**config.mk**
```make
export PLATFORM = asap7
export DESIGN_NAME = instr_fetch_unit_flat
export DESIGN_NICKNAME = d
export VERILOG_FILES = /design/src/rtl/instr_fetch_unit_if.sv /design/src/rtl/instr_fetch_unit.sv /design/src/flat_wrapper.sv
export SDC_FILE = /design/constraint.sdc
export NUM_CORES = 1
export LEC_CHECK = 0
export ABC_CLOCK_PERIOD_IN_PS = 880
export BUFFER_PORTS_ARGS = -buffer_cell BUFx2_ASAP7_75t_R
export CAP_MARGIN = 25
export CORE_ASPECT_RATIO = 0.75
export CORE_MARGIN = 1
export CORE_UTILIZATION = 45
export CORNER = BC
export DETAILED_ROUTE_END_ITERATION = 10
export PLACE_DENSITY = 0.74
export SYNTH_ARGS = -nofsm -noshare
export SYNTH_HDL_FRONTEND = slang
export SYNTH_SLANG_ARGS = --single-unit
```
**constraint.sdc**
```tcl
# times in ps, capacitances in fF
create_clock -name clk -period 880 [get_ports clk]
set_input_delay 0 -clock clk [delete_from_list [all_inputs] [get_ports clk]]
set_output_delay 0 -clock clk [all_outputs]
set_load 1 [all_outputs]
```
**src/rtl/instr_fetch_unit_if.sv**
```systemverilog
// Instruction-memory read port shared by the fetch unit (master) and the
// instruction memory (slave).
//
// Handshake: the master raises imem_req with imem_addr and holds both stable
// until the slave returns imem_ack for one cycle with imem_rdata valid in that
// same cycle; imem_ack is meaningless while imem_req is low.
interface instr_fetch_unit_if;
    logic        imem_req;
    logic [31:0] imem_addr;
    logic        imem_ack;
    logic [31:0] imem_rdata;

    modport master (
        output imem_req,
        output imem_addr,
        input  imem_ack,
        input  imem_rdata
    );

    modport slave (
        input  imem_req,
        input  imem_addr,
        output imem_ack,
        output imem_rdata
    );
endinterface

```
**src/rtl/instr_fetch_unit.sv**
```systemverilog
// Instruction fetch unit: issues sequential reads, buffers a word while the
// decoder stalls, and discards in-flight data when a redirect arrives.
// Optional feature macro IFU_ALIGN_CHECK_EN: misaligned redirects are dropped
// and flagged in the sticky misalign_err; otherwise low target bits are cleared.
module instr_fetch_unit #(
    parameter logic [31:0] RESET_PC = 32'h0000_0000
) (
    input  logic                       clk,
    input  logic                       rst,
    instr_fetch_unit_if.master         imem,
    input  logic                       stall,
    input  logic                       redirect_valid,
    input  logic [31:0]                redirect_pc,
    output logic [31:0]                instruction,
    output logic                       IRwrite,
    output logic [31:0]                pc,
    output logic                       misalign_err,
    output logic [1:0]                 state_dbg
);

    typedef enum logic [1:0] {
        S_IDLE = 2'd0,
        S_REQ  = 2'd1,
        S_HOLD = 2'd2
    } state_t;

    state_t      state_q, state_d;
    logic        req_q, req_d;
    logic [31:0] addr_q, addr_d;
    logic [31:0] instr_q, instr_d;
    logic        irw_q, irw_d;
    logic [31:0] pc_q, pc_d;
    logic        kill_q, kill_d;
    logic [31:0] kill_pc_q, kill_pc_d;
    logic [31:0] buf_q, buf_d;
    logic        misalign_q, misalign_d;

    logic        redir_take;
    logic        redir_bad;
    logic [31:0] redir_target;

`ifdef IFU_ALIGN_CHECK_EN
    assign redir_take   = redirect_valid && (redirect_pc[1:0] == 2'b00);
    assign redir_bad    = redirect_valid && (redirect_pc[1:0] != 2'b00);
    assign redir_target = redirect_pc;
`else
    logic unused_redir_low;
    assign unused_redir_low = ^redirect_pc[1:0];
    assign redir_take       = redirect_valid;
    assign redir_bad        = 1'b0;
    assign redir_target     = {redirect_pc[31:2], 2'b00};
`endif

    // Next-state and next-output logic; IRwrite defaults low so it only pulses.
    always_comb begin
        state_d    = state_q;
        req_d      = req_q;
        addr_d     = addr_q;
        instr_d    = instr_q;
        irw_d      = 1'b0;
        pc_d       = pc_q;
        kill_d     = kill_q;
        kill_pc_d  = kill_pc_q;
        buf_d      = buf_q;
        misalign_d = misalign_q | redir_bad;

        case (state_q)
            S_IDLE: begin
                // Any ack arriving here belongs to a request abandoned by reset.
                state_d = S_REQ;
                req_d   = 1'b1;
                addr_d  = RESET_PC;
                kill_d  = 1'b0;
            end
            S_REQ: begin
                if (imem.imem_ack) begin
                    if (redir_take) begin
                        addr_d = redir_target;
                        kill_d = 1'b0;
                    end else if (kill_q) begin
                        addr_d = kill_pc_q;
                        kill_d = 1'b0;
                    end else if (!stall) begin
                        irw_d   = 1'b1;
                        instr_d = imem.imem_rdata;
                        pc_d    = addr_q;
                        addr_d  = addr_q + 32'd4;
                    end else begin
                        // Keep addr_q as the buffered word's address for pc later.
                        buf_d   = imem.imem_rdata;
                        state_d = S_HOLD;
                        req_d   = 1'b0;
                    end
                end else if (redir_take) begin
                    // Address must stay stable until ack; remember where to go.
                    kill_d    = 1'b1;
                    kill_pc_d = redir_target;
                end
            end
            S_HOLD: begin
                if (redir_take) begin
                    state_d = S_REQ;
                    req_d   = 1'b1;
                    addr_d  = redir_target;
                end else if (!stall) begin
                    irw_d   = 1'b1;
                    instr_d = buf_q;
                    pc_d    = addr_q;
                    addr_d  = addr_q + 32'd4;
                    state_d = S_REQ;
                    req_d   = 1'b1;
                end
            end
            default: begin
                state_d = S_IDLE;
                req_d   = 1'b0;
            end
        endcase
    end

    // State and registered outputs, asynchronously reset.
    always_ff @(posedge clk or posedge rst) begin
        if (rst) begin
            state_q    <= S_IDLE;
            req_q      <= 1'b0;
            addr_q     <= RESET_PC;
            instr_q    <= 32'd0;
            irw_q      <= 1'b0;
            pc_q       <= RESET_PC;
            kill_q     <= 1'b0;
            kill_pc_q  <= RESET_PC;
            buf_q      <= 32'd0;
            misalign_q <= 1'b0;
        end else begin
            state_q    <= state_d;
            req_q      <= req_d;
            addr_q     <= addr_d;
            instr_q    <= instr_d;
            irw_q      <= irw_d;
            pc_q       <= pc_d;
            kill_q     <= kill_d;
            kill_pc_q  <= kill_pc_d;
            buf_q      <= buf_d;
            misalign_q <= misalign_d;
        end
    end

    assign imem.imem_req  = req_q;
    assign imem.imem_addr = addr_q;
    assign instruction    = instr_q;
    assign IRwrite        = irw_q;
    assign pc             = pc_q;
    assign misalign_err   = misalign_q;
    assign state_dbg      = state_q;

endmodule

```
**src/flat_wrapper.sv**
```systemverilog
// flat-port wrapper written by rule: the top's interface ports become plain ports
module instr_fetch_unit_flat 
#(
    parameter logic [31:0] RESET_PC = 32'h0000_0000
)
  (clk, rst, stall, redirect_valid, redirect_pc, instruction, IRwrite, pc, misalign_err, state_dbg, imem_imem_req, imem_imem_addr, imem_imem_ack, imem_imem_rdata);
  instr_fetch_unit_if imem_i ();
  input  logic clk;
  input  logic rst;
  input  logic stall;
  input  logic redirect_valid;
  input  logic [31:0] redirect_pc;
  output logic [31:0] instruction;
  output logic IRwrite;
  output logic [31:0] pc;
  output logic misalign_err;
  output logic [1:0] state_dbg;
  output wire logic [$bits(imem_i.imem_req)-1:0] imem_imem_req;
  output wire logic [$bits(imem_i.imem_addr)-1:0] imem_imem_addr;
  input wire logic [$bits(imem_i.imem_ack)-1:0] imem_imem_ack;
  input wire logic [$bits(imem_i.imem_rdata)-1:0] imem_imem_rdata;
  assign imem_imem_req = imem_i.imem_req;
  assign imem_imem_addr = imem_i.imem_addr;
  assign imem_i.imem_ack = imem_imem_ack;
  assign imem_i.imem_rdata = imem_imem_rdata;
  instr_fetch_unit #(.RESET_PC(RESET_PC)) u_core (.clk(clk), .rst(rst), .imem(imem_i), .stall(stall), .redirect_valid(redirect_valid), .redirect_pc(redirect_pc), .instruction(instruction), .IRwrite(IRwrite), .pc(pc), .misalign_err(misalign_err), .state_dbg(state_dbg));
endmodule
```
Word-level counts from Yosys, hierarchy flattened
Cells that the tools add are included.
{"block": "totals", "register_bits": 163, "in_bits": 69, "out_inout_bits": 101}
{"block": "op_classes", "addsub": 1, "n_eq_ne": 11, "mux": 42, "n_bitwise": 3, "n_reduce_logical": 11}
{"op": "$mux W32", "count": 16}
{"op": "$pmux W32 S2", "count": 2}
{"op": "$pmux W32 S3", "count": 1}
{"op": "$add A32 B3 Y32 const B", "count": 1}
{"op": "$reduce_and A5 Y1", "count": 3}
{"op": "$ne A2 B2 Y1 const B", "count": 7}
{"op": "$mux W1", "count": 13}
{"op": "$mux W2", "count": 6}
{"op": "$reduce_and A7 Y1", "count": 1}
{"op": "$ne A3 B3 Y1 const B", "count": 2}
{"op": "$pmux W2 S3", "count": 1}
{"op": "$pmux W1 S2", "count": 2}
{"op": "$reduce_and A2 Y1", "count": 2}
{"op": "$reduce_bool A2 Y1", "count": 2}
{"op": "$not A1 Y1", "count": 3}
{"op": "$pmux W1 S3", "count": 1}
{"op": "$reduce_and A3 Y1", "count": 1}
{"op": "$reduce_bool A3 Y1", "count": 1}
{"op": "$eq A2 B1 Y1 const B", "count": 1}
{"op": "$eq A2 B2 Y1 const B", "count": 1}
{"op": "$logic_not A2 Y1", "count": 1}

Longest topological paths before layout
Gate-level depths: netlist of run 1.
{"block": "depth", "ltp_word": 6, "depth_mapped": 10}

Least setup slack after synthesis of run 1
OpenSTA, ideal clock, no wires.
{"block": "synth_path", "path_type": "flip-flop to flip-flop", "startpoint": "reg u_core.addr_q[10] (netlist: u_core.imem.imem_addr[10])", "endpoint": "reg u_core.addr_q[30] (netlist: u_core.imem.imem_addr[30])", "t_arrival_ps": 269.3, "slack_ps": 604.8, "stages_incl_launch_ff": 10, "synth_period_minus_slack_ps": 275.2, "path_cell_list": "DFFASRHQNx1 > BUFx6f > OR5x1 > OR5x1 > BUFx6f > OR4x1 > BUFx3 > OR3x1 > AO32x1 > AO222x2"}
{"block": "synth_via", "elab_chain_len": 6, "word_cells_on_any_way": 7}
{"item": "start: declaration", "line_no": "instr_fetch_unit.sv:29", "text": "logic [31:0] addr_q, addr_d;"}
{"item": "start signal: assignment", "line_no": "instr_fetch_unit.sv:137", "text": "addr_q <= addr_d;"}
{"item": "$add A32 B3 Y32 (*)", "line_no": "instr_fetch_unit.sv:87, instr_fetch_unit.sv:109"}
{"item": "$mux W32 (*)", "line_no": "instr_fetch_unit.sv:83, instr_fetch_unit.sv:105"}
{"item": "$mux W32", "line_no": "instr_fetch_unit.sv:80", "text": "end else if (kill_q) begin"}
{"item": "$mux W32", "line_no": "instr_fetch_unit.sv:77", "text": "if (redir_take) begin"}
{"item": "$mux W32", "line_no": "instr_fetch_unit.sv:76", "text": "if (imem.imem_ack) begin"}
{"item": "$pmux W32 S3 (*)", "line_no": "instr_fetch_unit.sv:67", "text": "case (state_q)"}
Every way passes the cells marked *; elsewhere a longest branch is shown, timed or not. The select of a mux whose other input is x is not followed.
A chain may end at the register's enable or synchronous reset.

Worst setup path after layout of run 1
{"block": "layout_path", "startpoint": "reg u_core.state_q[0] (netlist: u_core.state_dbg[0])", "endpoint": "reg u_core.instr_q[21] (netlist: u_core.instruction[21])"}
{"block": "layout_via", "elab_chain_len": 3, "word_cells_on_any_way": 11}
{"item": "start: declaration", "line_no": "instr_fetch_unit.sv:27", "text": "state_t state_q, state_d;"}
{"item": "start signal: assignment", "line_no": "instr_fetch_unit.sv:135", "text": "state_q <= state_d;"}
{"item": "$eq A2 B1 Y1 or $eq A2 B2 Y1 (tied branches)", "line_no": "instr_fetch_unit.sv:67"}
{"item": "$ne A2 B2 Y1 (no source line) or $reduce_bool A2 Y1 (tied branches)"}
{"item": "$reduce_and A7 Y1 (no source line)"}
{"item": "end signal: assignment", "line_no": "instr_fetch_unit.sv:138", "text": "instr_q <= instr_d;"}
{"item": "end: declaration", "line_no": "instr_fetch_unit.sv:30", "text": "logic [31:0] instr_q, instr_d;"}
Several ways; a longest one is shown, not always the timed one.

==> results of run 1 <==
==> cells by family (layout without fill, tap and decap cells) <==
logic type | Yosys count | after routing | synth area share (%)
other cells | 2 | 163 | 0.07292
xor+xnor | 7 | 7 | 0.9358
simple gates | 214 | 214 | 15.95
buf+inv | 194 | 666 | 8.872
flops | 158 | 158 | 49.93
compound gates | 264 | 264 | 24.25
==> state kept, by name (all words and copies together), names as in the netlist <==
register,cells
u_core.kill_q,1
u_core.buf_q,32
u_core.instruction,32
u_core.imem.imem_addr,30
u_core.state_dbg,2
u_core.kill_pc_q,30
u_core.pc,30
u_core.IRwrite,1
==> area by class of cell <==
type | instances | area (um2) | share of cell area (%)
multi-input combinational | 485 | 49.37 | 29.44
tie | 163 | 7.130 | 4.251
timing repair buffer | 508 | 37.75 | 22.51
tap | 104 | 3.033 | 1.808
inverter | 126 | 5.555 | 3.312
clock inverter | 8 | 0.6707 | 0.3999
sequential | 158 | 59.89 | 35.72
clock buffer | 24 | 4.301 | 2.565
==> worst max path at each step <==
| stage | startpoint | to | slack (ps) | cells after the start |
|---|---|---|---|---|
| floorplan | rst | u_core.IRwrite | 584 | 1 |
| global placement | u_core.state_dbg[0] | u_core.instruction[16] | 413 | 8 |
| detailed placement | u_core.state_dbg[0] | u_core.instruction[16] | 410 | 8 |
| CTS | u_core.state_dbg[0] | u_core.instruction[16] | 409 | 8 |
| global route | u_core.state_dbg[0] | u_core.instruction[21] | 381 | 8 |
| finish | u_core.state_dbg[0] | u_core.instruction[21] | 397 | 8 |
==> per-stage QoR <==
| step | power (W) | std cells |
|---|---|---|
| global route | 0.001030 | 1576 |
| floorplan | 0.0006144 | 1000 |
| CTS | 0.0009869 | 1481 |
| detailed placement | 0.0006947 | 1201 |
| global placement | 0.0006911 | 1200 |
| finish | 0.0009984 | 1576 |
==> where the power goes <==
group | total [W] | switching [W] | leakage [nW] | internal, W
logic | 0.000345 | 0.000148 | 61.0 | 0.000197
clock network | 0.000246 | 0.000107 | 4.48 | 0.000138
registers | 0.000408 | 0.0000597 | 18.7 | 0.000348
==> worst min-delay path: cells and delay by family <==
family,cells,cell delay (ps)
buffers and inverters,6,86
==> timing repair <==
| action | 4_1_cts | 5_1_grt |
|---|---|---|
| hold endpoints to repair | 179 | 97 |
| resized for setup | 0 | 0 |
| hold buffers | 248 | 93 |
==> per-layer routing <==
metal	vias to the layer above	share of wire (%)	track usage, %
M3	820	49	20.53
M5	0	2.8	2.586
M7	-	0	0
M6	0	0	0
M4	107	12	2.959
M1	3865	-	-
M2	5605	36	24.88
==> synth_stat cells <==
master and count:
AND2x2 8, AND3x1 6, AND4x1 4, AND5x1 1, AO21x1 54, AO221x1 13, AO222x2 10, AO22x1 4
AO32x1 8, AOI21x1 9, AOI221x1 1, AOI22x1 8, BUFx2 64, BUFx3 2, BUFx6f 2, DFFASRHQNx1 158
INVx1 126, NAND2x1 142, NOR2x1 11, OA211x2 35, OA21x2 107, OA22x2 1, OAI21x1 12, OAI22x1 2
OR2x2 7, OR2x4 1, OR3x1 19, OR3x2 2, OR4x1 8, OR4x2 1, OR5x1 4, TIEHIx1 1
TIELOx1 1, XNOR2x2 7
==> results.sh, run 1 <==
export IMPL_tightest_slew_ps=226.8
export IMPL_hold_path_class="in2async"
export IMPL_synthToLayoutAreaGrowth_pct=39.79
export IMPL_ys_top_cells_by_area="DFFASRHQNx1 50%, NAND2x1 10%, OA21x2 9.1%"
export IMPL_slew_headroom_pct=29.13
export IMPL_path_class="reg2reg"
export IMPL_arrival_ps=538
export IMPL_seq_area_frac_synth_pct=49.93
export IMPL_fmaxAchievable_ghz=2.072
export IMPL_place_ws_ps=410.4
export IMPL_r2r_slack_ps=397
export IMPL_start_util_pct=45.47
export IMPL_final_util_pct=63.56
export IMPL_worstReg2RegEnd="u_core.instruction[21]"
export IMPL_r2r_start="u_core.state_dbg[0]"
export IMPL_slew_violations=0
export IMPL_cts_sinks=158
export IMPL_p_per_area_mw_per_mm2=5953
export IMPL_wl_m2_mm=1.080
export IMPL_core_um2=263.8
export IMPL_syn_avg_cell_area_um2=0.1430
export IMPL_dieHeight_um=16.14
export IMPL_slowest_delay_ps=109
export IMPL_vias_per_cell=6.597
export IMPL_status="complete, but fails checks"
export IMPL_final_cell_mix="507 x BUFx2, 158 x DFFASRHQNx1, 158 x TIEHIx1"
export IMPL_row_count=52
export IMPL_finalCritPeriodShare_pct=54.84
export IMPL_irDropWorstVdd_mv=1.674
export IMPL_reg2reg_depth=8
export IMPL_synth_cells=839
export IMPL_dieArea_um2=336.6
export IMPL_drt_total_wl_mm=2.989
export IMPL_finalHoldViolCount=4
export IMPL_antennaDiodeCount=0
export IMPL_drt_pass1_iter_count=4
export IMPL_cts_tree="built"
export IMPL_post_route_drc_count=0
export IMPL_placed_area_um2=137.2
export IMPL_grt_pass1_wl_mm=4.530
export IMPL_wl_m4_um=351
export IMPL_crit_chain="INVx1 -> NAND2x1 -> OA21x2 -> OR3x1 -> INVx2 -> BUFx3 -> OA211x2 -> AO21x1"
export IMPL_clockBufferDepth=2
export IMPL_design_area_um2=167.7
export IMPL_gp_congestion=0.5461
export IMPL_clock_latency_ps=64
export IMPL_grt_use_total_pct=10.38
export IMPL_fin_setup_tns_ps=0
export IMPL_routedWlPerCell_um=1.897
export IMPL_cp_end_kind="flip-flop"
export IMPL_ant_nets=0
export IMPL_cts_root_buf="BUFx4"
export IMPL_violations="hold timing"
export IMPL_finClkSkew_ps=4.722
export IMPL_final_nets=1528
export IMPL_yosysTopAreaCell="DFFASRHQNx1"
export IMPL_cp_max_fo=49
export IMPL_synth_distinct_cells=34
export IMPL_wl_m3_mm=1.474
export IMPL_ys_warn_count=1
export IMPL_grt_max_degree=107
export IMPL_die_x_um=20.85
export IMPL_drt_iter0_markers=273
export IMPL_critical_path_buf_inv_count=3
export IMPL_synth_top_cell_area_share_pct=49.93
export IMPL_numCtsBuffers=17
export IMPL_fillers=1256
export IMPL_drive_gt1_share_pct=49.12
export IMPL_final_common_cell="BUFx2"
export IMPL_syn_cell_area_um2=120.0
export IMPL_cp_slowest_cell="INVx2"
export IMPL_ys_seq_elements=158
export IMPL_p_leak_nw=84.24
export IMPL_cap_violations=0
export IMPL_post_cts_setup_buffer_count=0
export IMPL_rsz0062_at_grt="no"
export IMPL_required_ps=936
export IMPL_holdWs_ps=-1.517
export IMPL_grt_pass1_vias=9100
export IMPL_io_pins=170
export IMPL_cp_start_kind="flip-flop"
export IMPL_fin_ws_ps=397.4
export IMPL_num_vias=10397
export IMPL_overflow=0
export IMPL_period_needed_ps=482.6
export IMPL_place_hpwl_mm=1.801
export IMPL_port_buffers=162
export IMPL_setup_viol_count_final=0
export IMPL_critical_path_top_delay_family="buffers and inverters"
export IMPL_htree_num_levels=4
export IMPL_cts_clk_slew_worst_paths_ps=13
No activity file was read; power rests on OpenSTA's default activity.
==> run 2, diff against run 1 <==
Settings changed: ABC_AREA set to 1, ABC_CLOCK_PERIOD_IN_PS 880 to 488, PLACE_DENSITY 0.74 to 0.73.
Clock period 880 ps to 488 ps, I/O delays scaled along.
==> run 2 against run 1 <==
The flow now finishes without violations. Clock skew increased by 0.23 ps. Final cell count grew 8.0%. Design area is 6.7% higher. Setup slack lost 260 ps. Sequential cell count is the same. Combinational power increased to 3.5 times the previous value. Critical endpoint is now u_core.instruction[4]. Largest power group is now combinational cells. Highest routed layer unchanged.
==> results.sh, run 2 <==
export IMPL_overflow=0
export IMPL_synth_cells=953
export IMPL_internal_power_w=0.001633
export IMPL_arrival_ps=393
export IMPL_setup_viol_count_final=0
export IMPL_required_ps=535
export IMPL_status="completed"
export IMPL_htree_num_levels=4
export IMPL_r2r_start="u_core.state_dbg[1]"
export IMPL_drt_iter0_markers=241
export IMPL_port_buffers=162
export IMPL_ys_warn_count=1
export IMPL_cp_slowest_cell="DFFASRHQNx1"
export IMPL_fin_setup_tns_ps=0
export IMPL_totalPowerFinal_w=0.002580
export IMPL_top_layer="M5"
export IMPL_finalCritPeriodShare_pct=70.85
export IMPL_multi_input_area_um2=59.06
export IMPL_synthAdderAreaFrac_pct=0
export IMPL_reg2reg_depth=9
export IMPL_synth_xor_xnor_area_share_pct=0.2428
export IMPL_async_reset_ff_share_pct=100.0
export IMPL_dieArea_um2=366.8
export IMPL_final_nets=1653
export IMPL_finClkSkew_ps=4.948
export IMPL_hold_path_end="u_core.buf_q[2]"
export IMPL_tightest_slew_ps=190.9
export IMPL_vias_per_cell=6.532
export IMPL_final_cell_mix="503 x BUFx2, 158 x DFFASRHQNx1, 158 x TIEHIx1"
export IMPL_cp_end_kind="flip-flop"
export IMPL_synthToLayoutAreaGrowth_pct=35.46
export IMPL_cp_start_kind="flip-flop"
export IMPL_cts_tree="built"
export IMPL_ctsResizeCount=0
export IMPL_swShare_pct=36.67
export IMPL_hold_path_class="in2reg"
export IMPL_die_x_um=21.79
export IMPL_p_leak_nw=83.84
export IMPL_synth_distinct_cells=35
export IMPL_gp_congestion=0.5658
export IMPL_slew_violations=0
export IMPL_cts_clk_slew_worst_paths_ps=12
export IMPL_routedWlPerCell_um=1.962
export IMPL_irDropWorstVdd_mv=3.480
export IMPL_cts_root_buf="BUFx4"
export IMPL_ant_nets=0
export IMPL_synth_top_cell_area_share_pct=45.33
export IMPL_ys_seq_elements=158
export IMPL_drt_pass1_iter_count=4
export IMPL_clockBufferDepth=2
export IMPL_grt_max_degree=64
export IMPL_wl_m3_mm=1.614
export IMPL_synthSimpleGateAreaFrac_pct=19.81
export IMPL_ys_flop_type="DFFASRHQNx1"
export IMPL_fillers=1544
export IMPL_dieHeight_um=16.84
export IMPL_design_area_um2=179.0
export IMPL_grt_pass1_vias=10100
export IMPL_final_common_cell="BUFx2"
export IMPL_rsz0062_at_grt="no"
export IMPL_synth_comb_area_leader="compound AO/OA/AOI/OAI gates"
export IMPL_p_clk_share_pct=17.4
export IMPL_ys_top_cells_by_area="DFFASRHQNx1 45%, NOR2x1 7.3%, AO21x1 6.0%"
export IMPL_post_route_drc_count=0
export IMPL_drt_total_wl_mm=3.339
export IMPL_num_vias=11118
export IMPL_holdWs_ps=2.863
export IMPL_path_class="reg2reg"
export IMPL_cp_max_fo=52
export IMPL_grt_use_total_pct=10.78
export IMPL_slowest_delay_ps=53
export IMPL_period_needed_ps=345.7
export IMPL_crit_chain="INVx3 -> NAND2x1 -> NAND2x2 -> AND3x4 -> AND2x4 -> INVx3 -> BUFx6f -> AOI211x1 -> AO21x2"
export IMPL_cts_sinks=158
export IMPL_post_synth_top_count_cell="DFFASRHQNx1"
export IMPL_yosysTopAreaCell="DFFASRHQNx1"
export IMPL_finalHoldViolCount=0
export IMPL_numCtsBuffers=17
export IMPL_p_per_area_mw_per_mm2=14410
export IMPL_io_pins=170
export IMPL_core_um2=287.4
export IMPL_drive_gt1_share_pct=42.10
export IMPL_wl_m4_um=364
export IMPL_row_count=54
export IMPL_place_hpwl_mm=2.174
export IMPL_combPwrFrac_pct=46.4
export IMPL_antennaDiodeCount=0
export IMPL_post_cts_setup_buffer_count=0
export IMPL_slew_headroom_pct=40.36
export IMPL_syn_cell_area_um2=132.1
export IMPL_cap_violations=0
export IMPL_fmaxAchievable_ghz=2.892
export IMPL_worstReg2RegEnd="u_core.instruction[4]"
export IMPL_cpMostUsedCell="INVx3"
export IMPL_synthTopCellsByCount="158 x DFFASRHQNx1, 146 x INVx1, 110 x NOR2x1"
export IMPL_register_area_um2=59.89
export IMPL_wl_m2_mm=1.252
export IMPL_r2r_slack_ps=142
export IMPL_start_util_pct=45.98
export IMPL_seq_area_frac_synth_pct=45.33
export IMPL_grt_pass1_wl_mm=5.088
export IMPL_switching_power_w=0.0009461
export IMPL_pwr_share_seq_pct=36.3
export IMPL_syn_avg_cell_area_um2=0.1386
export IMPL_holdCritStartpoint="imem_imem_rdata[2]"
export IMPL_synth_compound_area_share_pct=24.65
export IMPL_placed_area_um2=148.9
export IMPL_whs_path_depth=6
export IMPL_clock_latency_ps=64
-- run 2: cell types whose count changed in the layout (fill, tap and decap cells not counted), sizes merged, moves of 10 or more --
| cell | before | now |
|---|---|---|
| AO21 | 54 | 150 |
| OA211 | 35 | 0 |
| NAND2 | 142 | 63 |
| OA21 | 107 | 15 |
| INV | 134 | 162 |
| AO221 | 13 | 0 |
| NOR2 | 11 | 115 |
| AOI211 | 0 | 28 |
| OR3 | 21 | 0 |
| AO222 | 10 | 0 |
| AOI21 | 9 | 30 |
| OAI21 | 12 | 38 |
| AND2 | 8 | 27 |
| AND3 | 6 | 66 |
-- run 2: layout make-up --
cell class	count	share of cell area (%)
inverters	157	3.992
flip-flops and latches	158	33.47
repair buffers	511	21.05
clock buffers	24	2.542
multi-input cells	576	33.00
well taps	108	1.760
tie cells	163	3.984
clock inverters	5	0.2037
-- run 2: routing by layer --
| metal | global-route usage (%) | up-vias |
|---|---|---|
| M1 | - | 4189 |
| M3 | 21.19 | 739 |
| M4 | 3.572 | 115 |
| M7 | 0 | - |
| M5 | 2.598 | 0 |
| M2 | 25.53 | 6075 |
| M6 | 0 | 0 |
-- run 2: stage by stage --
stage               utilization, %  setup slack [ps]  instances
floorplan                        -             191.5       1114
global placement             51.83             152.4       1332
detailed placement           51.83             145.3       1332
CTS                          60.47             142.7       1634
global route                 62.28             130.2       1702
finish                       62.28             142.3       1702
-- run 2: what timing repair did --
action                     CTS  global route
hold buffers               273            67
setup endpoints to repair    0             0
hold endpoints to repair   186            88
-- run 2: cells by family (layout without fill, tap and decap cells) --
family | count (synthesis) | in the layout
AO/OA/AOI/OAI | 292 | 292
other | 2 | 163
buffers and inverters | 217 | 697
XOR/XNOR | 2 | 2
AND/OR/NAND/NOR | 282 | 282
flip-flops | 158 | 158
-- run 2: worst max-delay path: cells and delay by family, from the launching register on --
kind / cells / cell delay, ps
and+or+nand+nor: 4 / 137
buffers and inverters: 3 / 81
DFF: 1 / 53
AOI/OAI and AO/OA: 2 / 34
-- run 2: how the worst max path moves through the flow --
stage,from,to,slack (ps)
final,u_core.state_dbg[1],u_core.instruction[4],142
after floorplan,rst,u_core.IRwrite,192
after detailed placement,u_core.state_dbg[1],u_core.instruction[20],145
after global routing,u_core.state_dbg[1],u_core.instruction[19],130
after global placement,u_core.state_dbg[1],u_core.instruction[20],152
after CTS,u_core.state_dbg[1],u_core.instruction[20],143
-- run 2: power by group through the flow --
stage	clock, W	combinational [W]	sequential (W)
2_1_floorplan	0	0.000798	0.000930
3_3_place_gp	0	0.00101	0.000939
3_5_place_dp	0	0.00102	0.000944
4_1_cts	0.000451	0.00117	0.000935
5_1_grt	0.000466	0.00125	0.000947
6_report	0.000448	0.00120	0.000936
==> run 3, diff against run 2 <==
Settings changed: ABC_CLOCK_PERIOD_IN_PS 488 to 300, PLACE_DENSITY 0.73 to 0.76.
Clock period 488 ps to 300 ps, I/O delays scaled along.
==> run 3 against run 2 <==
Power grew 66%. Largest cell class unchanged. Setup slack worse by 110 ps. Critical path type unchanged. Non-clock buffer count grew 24. Sequential power is 62% higher. Sequential cell count stayed put. Die area did not move.
==> results.sh, run 3 (same netlist as run 2, synthesis figures left out) <==
export IMPL_status="completed"
export IMPL_rsz0062_at_grt="no"
export IMPL_cp_slowest_cell="DFFASRHQNx1"
export IMPL_cts_root_buf="BUFx4"
export IMPL_start_util_pct=45.98
export IMPL_irDropWorstVdd_mv=5.928
export IMPL_p_leak_nw=86.62
export IMPL_period_needed_ps=264.3
export IMPL_cts_tree="built"
export IMPL_grt_use_total_pct=10.95
export IMPL_required_ps=349
export IMPL_wl_m4_um=375
export IMPL_fillers=1446
export IMPL_hold_path_class="in2reg"
export IMPL_numCtsBuffers=17
export IMPL_cap_violations=0
export IMPL_crit_chain="INVx4 -> NAND2x2 -> NAND2x2 -> INVx2 -> NOR3x1 -> INVx1 -> OA21x2 -> AO21x1 -> AOI21x1 -> BUFx2"
export IMPL_port_buffers=162
export IMPL_critical_path_buf_inv_count=4
export IMPL_cp_max_fo=13
export IMPL_critical_path_top_delay_family="simple AND/OR/NAND/NOR gates"
export IMPL_row_count=54
export IMPL_slew_headroom_pct=47.77
export IMPL_htree_num_levels=4
export IMPL_routedWlPerCell_um=1.957
export IMPL_clock_latency_ps=64
export IMPL_io_pins=170
export IMPL_place_hpwl_mm=2.222
export IMPL_cp_start_kind="flip-flop"
export IMPL_dieArea_um2=366.8
export IMPL_die_x_um=21.79
export IMPL_finalHoldViolCount=0
export IMPL_grt_max_degree=59
export IMPL_wl_m3_mm=1.668
export IMPL_tightest_slew_ps=167.1
export IMPL_post_cts_setup_buffer_count=0
export IMPL_core_um2=287.4
export IMPL_slowest_delay_ps=52
export IMPL_ant_nets=0
export IMPL_final_nets=1677
export IMPL_fmaxAchievable_ghz=3.783
export IMPL_cpMostUsedCell="NAND2x2"
export IMPL_drive_gt1_share_pct=43.06
export IMPL_drt_iter0_markers=211
export IMPL_setup_viol_count_final=0
export IMPL_r2r_slack_ps=36
export IMPL_cts_sinks=158
export IMPL_holdBufCountCts=276
export IMPL_finalCritPeriodShare_pct=88.12
export IMPL_post_route_drc_count=0
export IMPL_clockBufferDepth=2
export IMPL_wl_m2_mm=1.243
export IMPL_final_cell_mix="515 x BUFx2, 158 x DFFASRHQNx1, 158 x TIEHIx1"
export IMPL_synthToLayoutAreaGrowth_pct=37.54
export IMPL_vias_per_cell=6.556
export IMPL_p_per_area_mw_per_mm2=23550
export IMPL_cp_end_kind="flip-flop"
export IMPL_drt_total_wl_mm=3.383
export IMPL_final_util_pct=63.24
export IMPL_finClkSkew_ps=4.083
export IMPL_drt_pass1_iter_count=4
export IMPL_final_common_cell="BUFx2"
export IMPL_dieHeight_um=16.84
export IMPL_slew_violations=0
export IMPL_num_vias=11336
export IMPL_fin_setup_tns_ps=0
export IMPL_grt_pass1_wl_mm=5.142
export IMPL_antennaDiodeCount=0
export IMPL_overflow=0
export IMPL_gp_congestion=0.5617
export IMPL_grt_pass1_vias=10362
export IMPL_cts_clk_slew_worst_paths_ps=13
export IMPL_ctsResizeCount=0
export IMPL_arrival_ps=313
export IMPL_path_class="reg2reg"
-- run 3: worst paths after layout --
check	to	start	cells after the start
min in group asynchronous	u_core.kill_pc_q[21]	rst	7
max in group asynchronous	u_core.kill_pc_q[20]	rst	7
worst min-delay path	u_core.imem.imem_addr[22]	redirect_pc[22]	7
worst max register to register	u_core.imem.imem_addr[14]	u_core.state_dbg[0]	10
worst min register to register	u_core.imem.imem_addr[15]	u_core.imem.imem_addr[15]	1
worst max-delay path	u_core.imem.imem_addr[14]	u_core.state_dbg[0]	10
-- run 3: cell type report --
cell class                      instances  area [um2]  area share [%]
Timing Repair Buffer                  535       39.89           21.95
Inverter                              157       7.144           3.931
Clock inverter                          7      0.5540          0.3049
Clock buffer                           25       4.899           2.696
Sequential cell                       158       59.89           32.96
Tap cell                              108       3.149           1.733
Tie cell                              163       7.130           3.923
Multi-Input combinational cell        576       59.06           32.50
-- run 3: routing by layer --
metal	track usage, %	vias up	part of all wire (%)
M1	-	4240	-
M5	2.876	0	2.8
M4	3.330	125	11
M3	21.52	787	49
M6	0	0	0
M7	0	-	0
M2	25.98	6184	37
-- run 3: stage by stage --
step / setup WS, ps / power [W] / hold WS, ps / area [um2] / instances
final: 35.65 / 0.004279 / 1.570 / 181.7 / 1729
after CTS: 41.74 / 0.004243 / -33.35 / 176.2 / 1653
after global routing: 28.16 / 0.004419 / 0.02283 / 181.7 / 1729
after global placement: 49.06 / 0.003191 / 16.85 / 150.6 / 1345
after detailed placement: 45.59 / 0.003211 / 16.98 / 150.6 / 1345
after floorplan: 3.518 / 0.002811 / 1.278 / 139.2 / 1114
-- run 3: power by group --
part	internal [W]	switching, W	total [W]
clock network	0.000465	0.000318	0.000783
registers	0.00128	0.000248	0.00152
logic	0.000976	0.000996	0.00197
total	0.00272	0.00156	0.00428
-- run 3: worst register-to-register path: cells and delay by family, from the launching register on --
kind	cells	stage delay [ps]
AO/OA/AOI/OAI	3	50
flip-flops	1	52
buffers and inverters	4	72
AND/OR/NAND/NOR	3	76
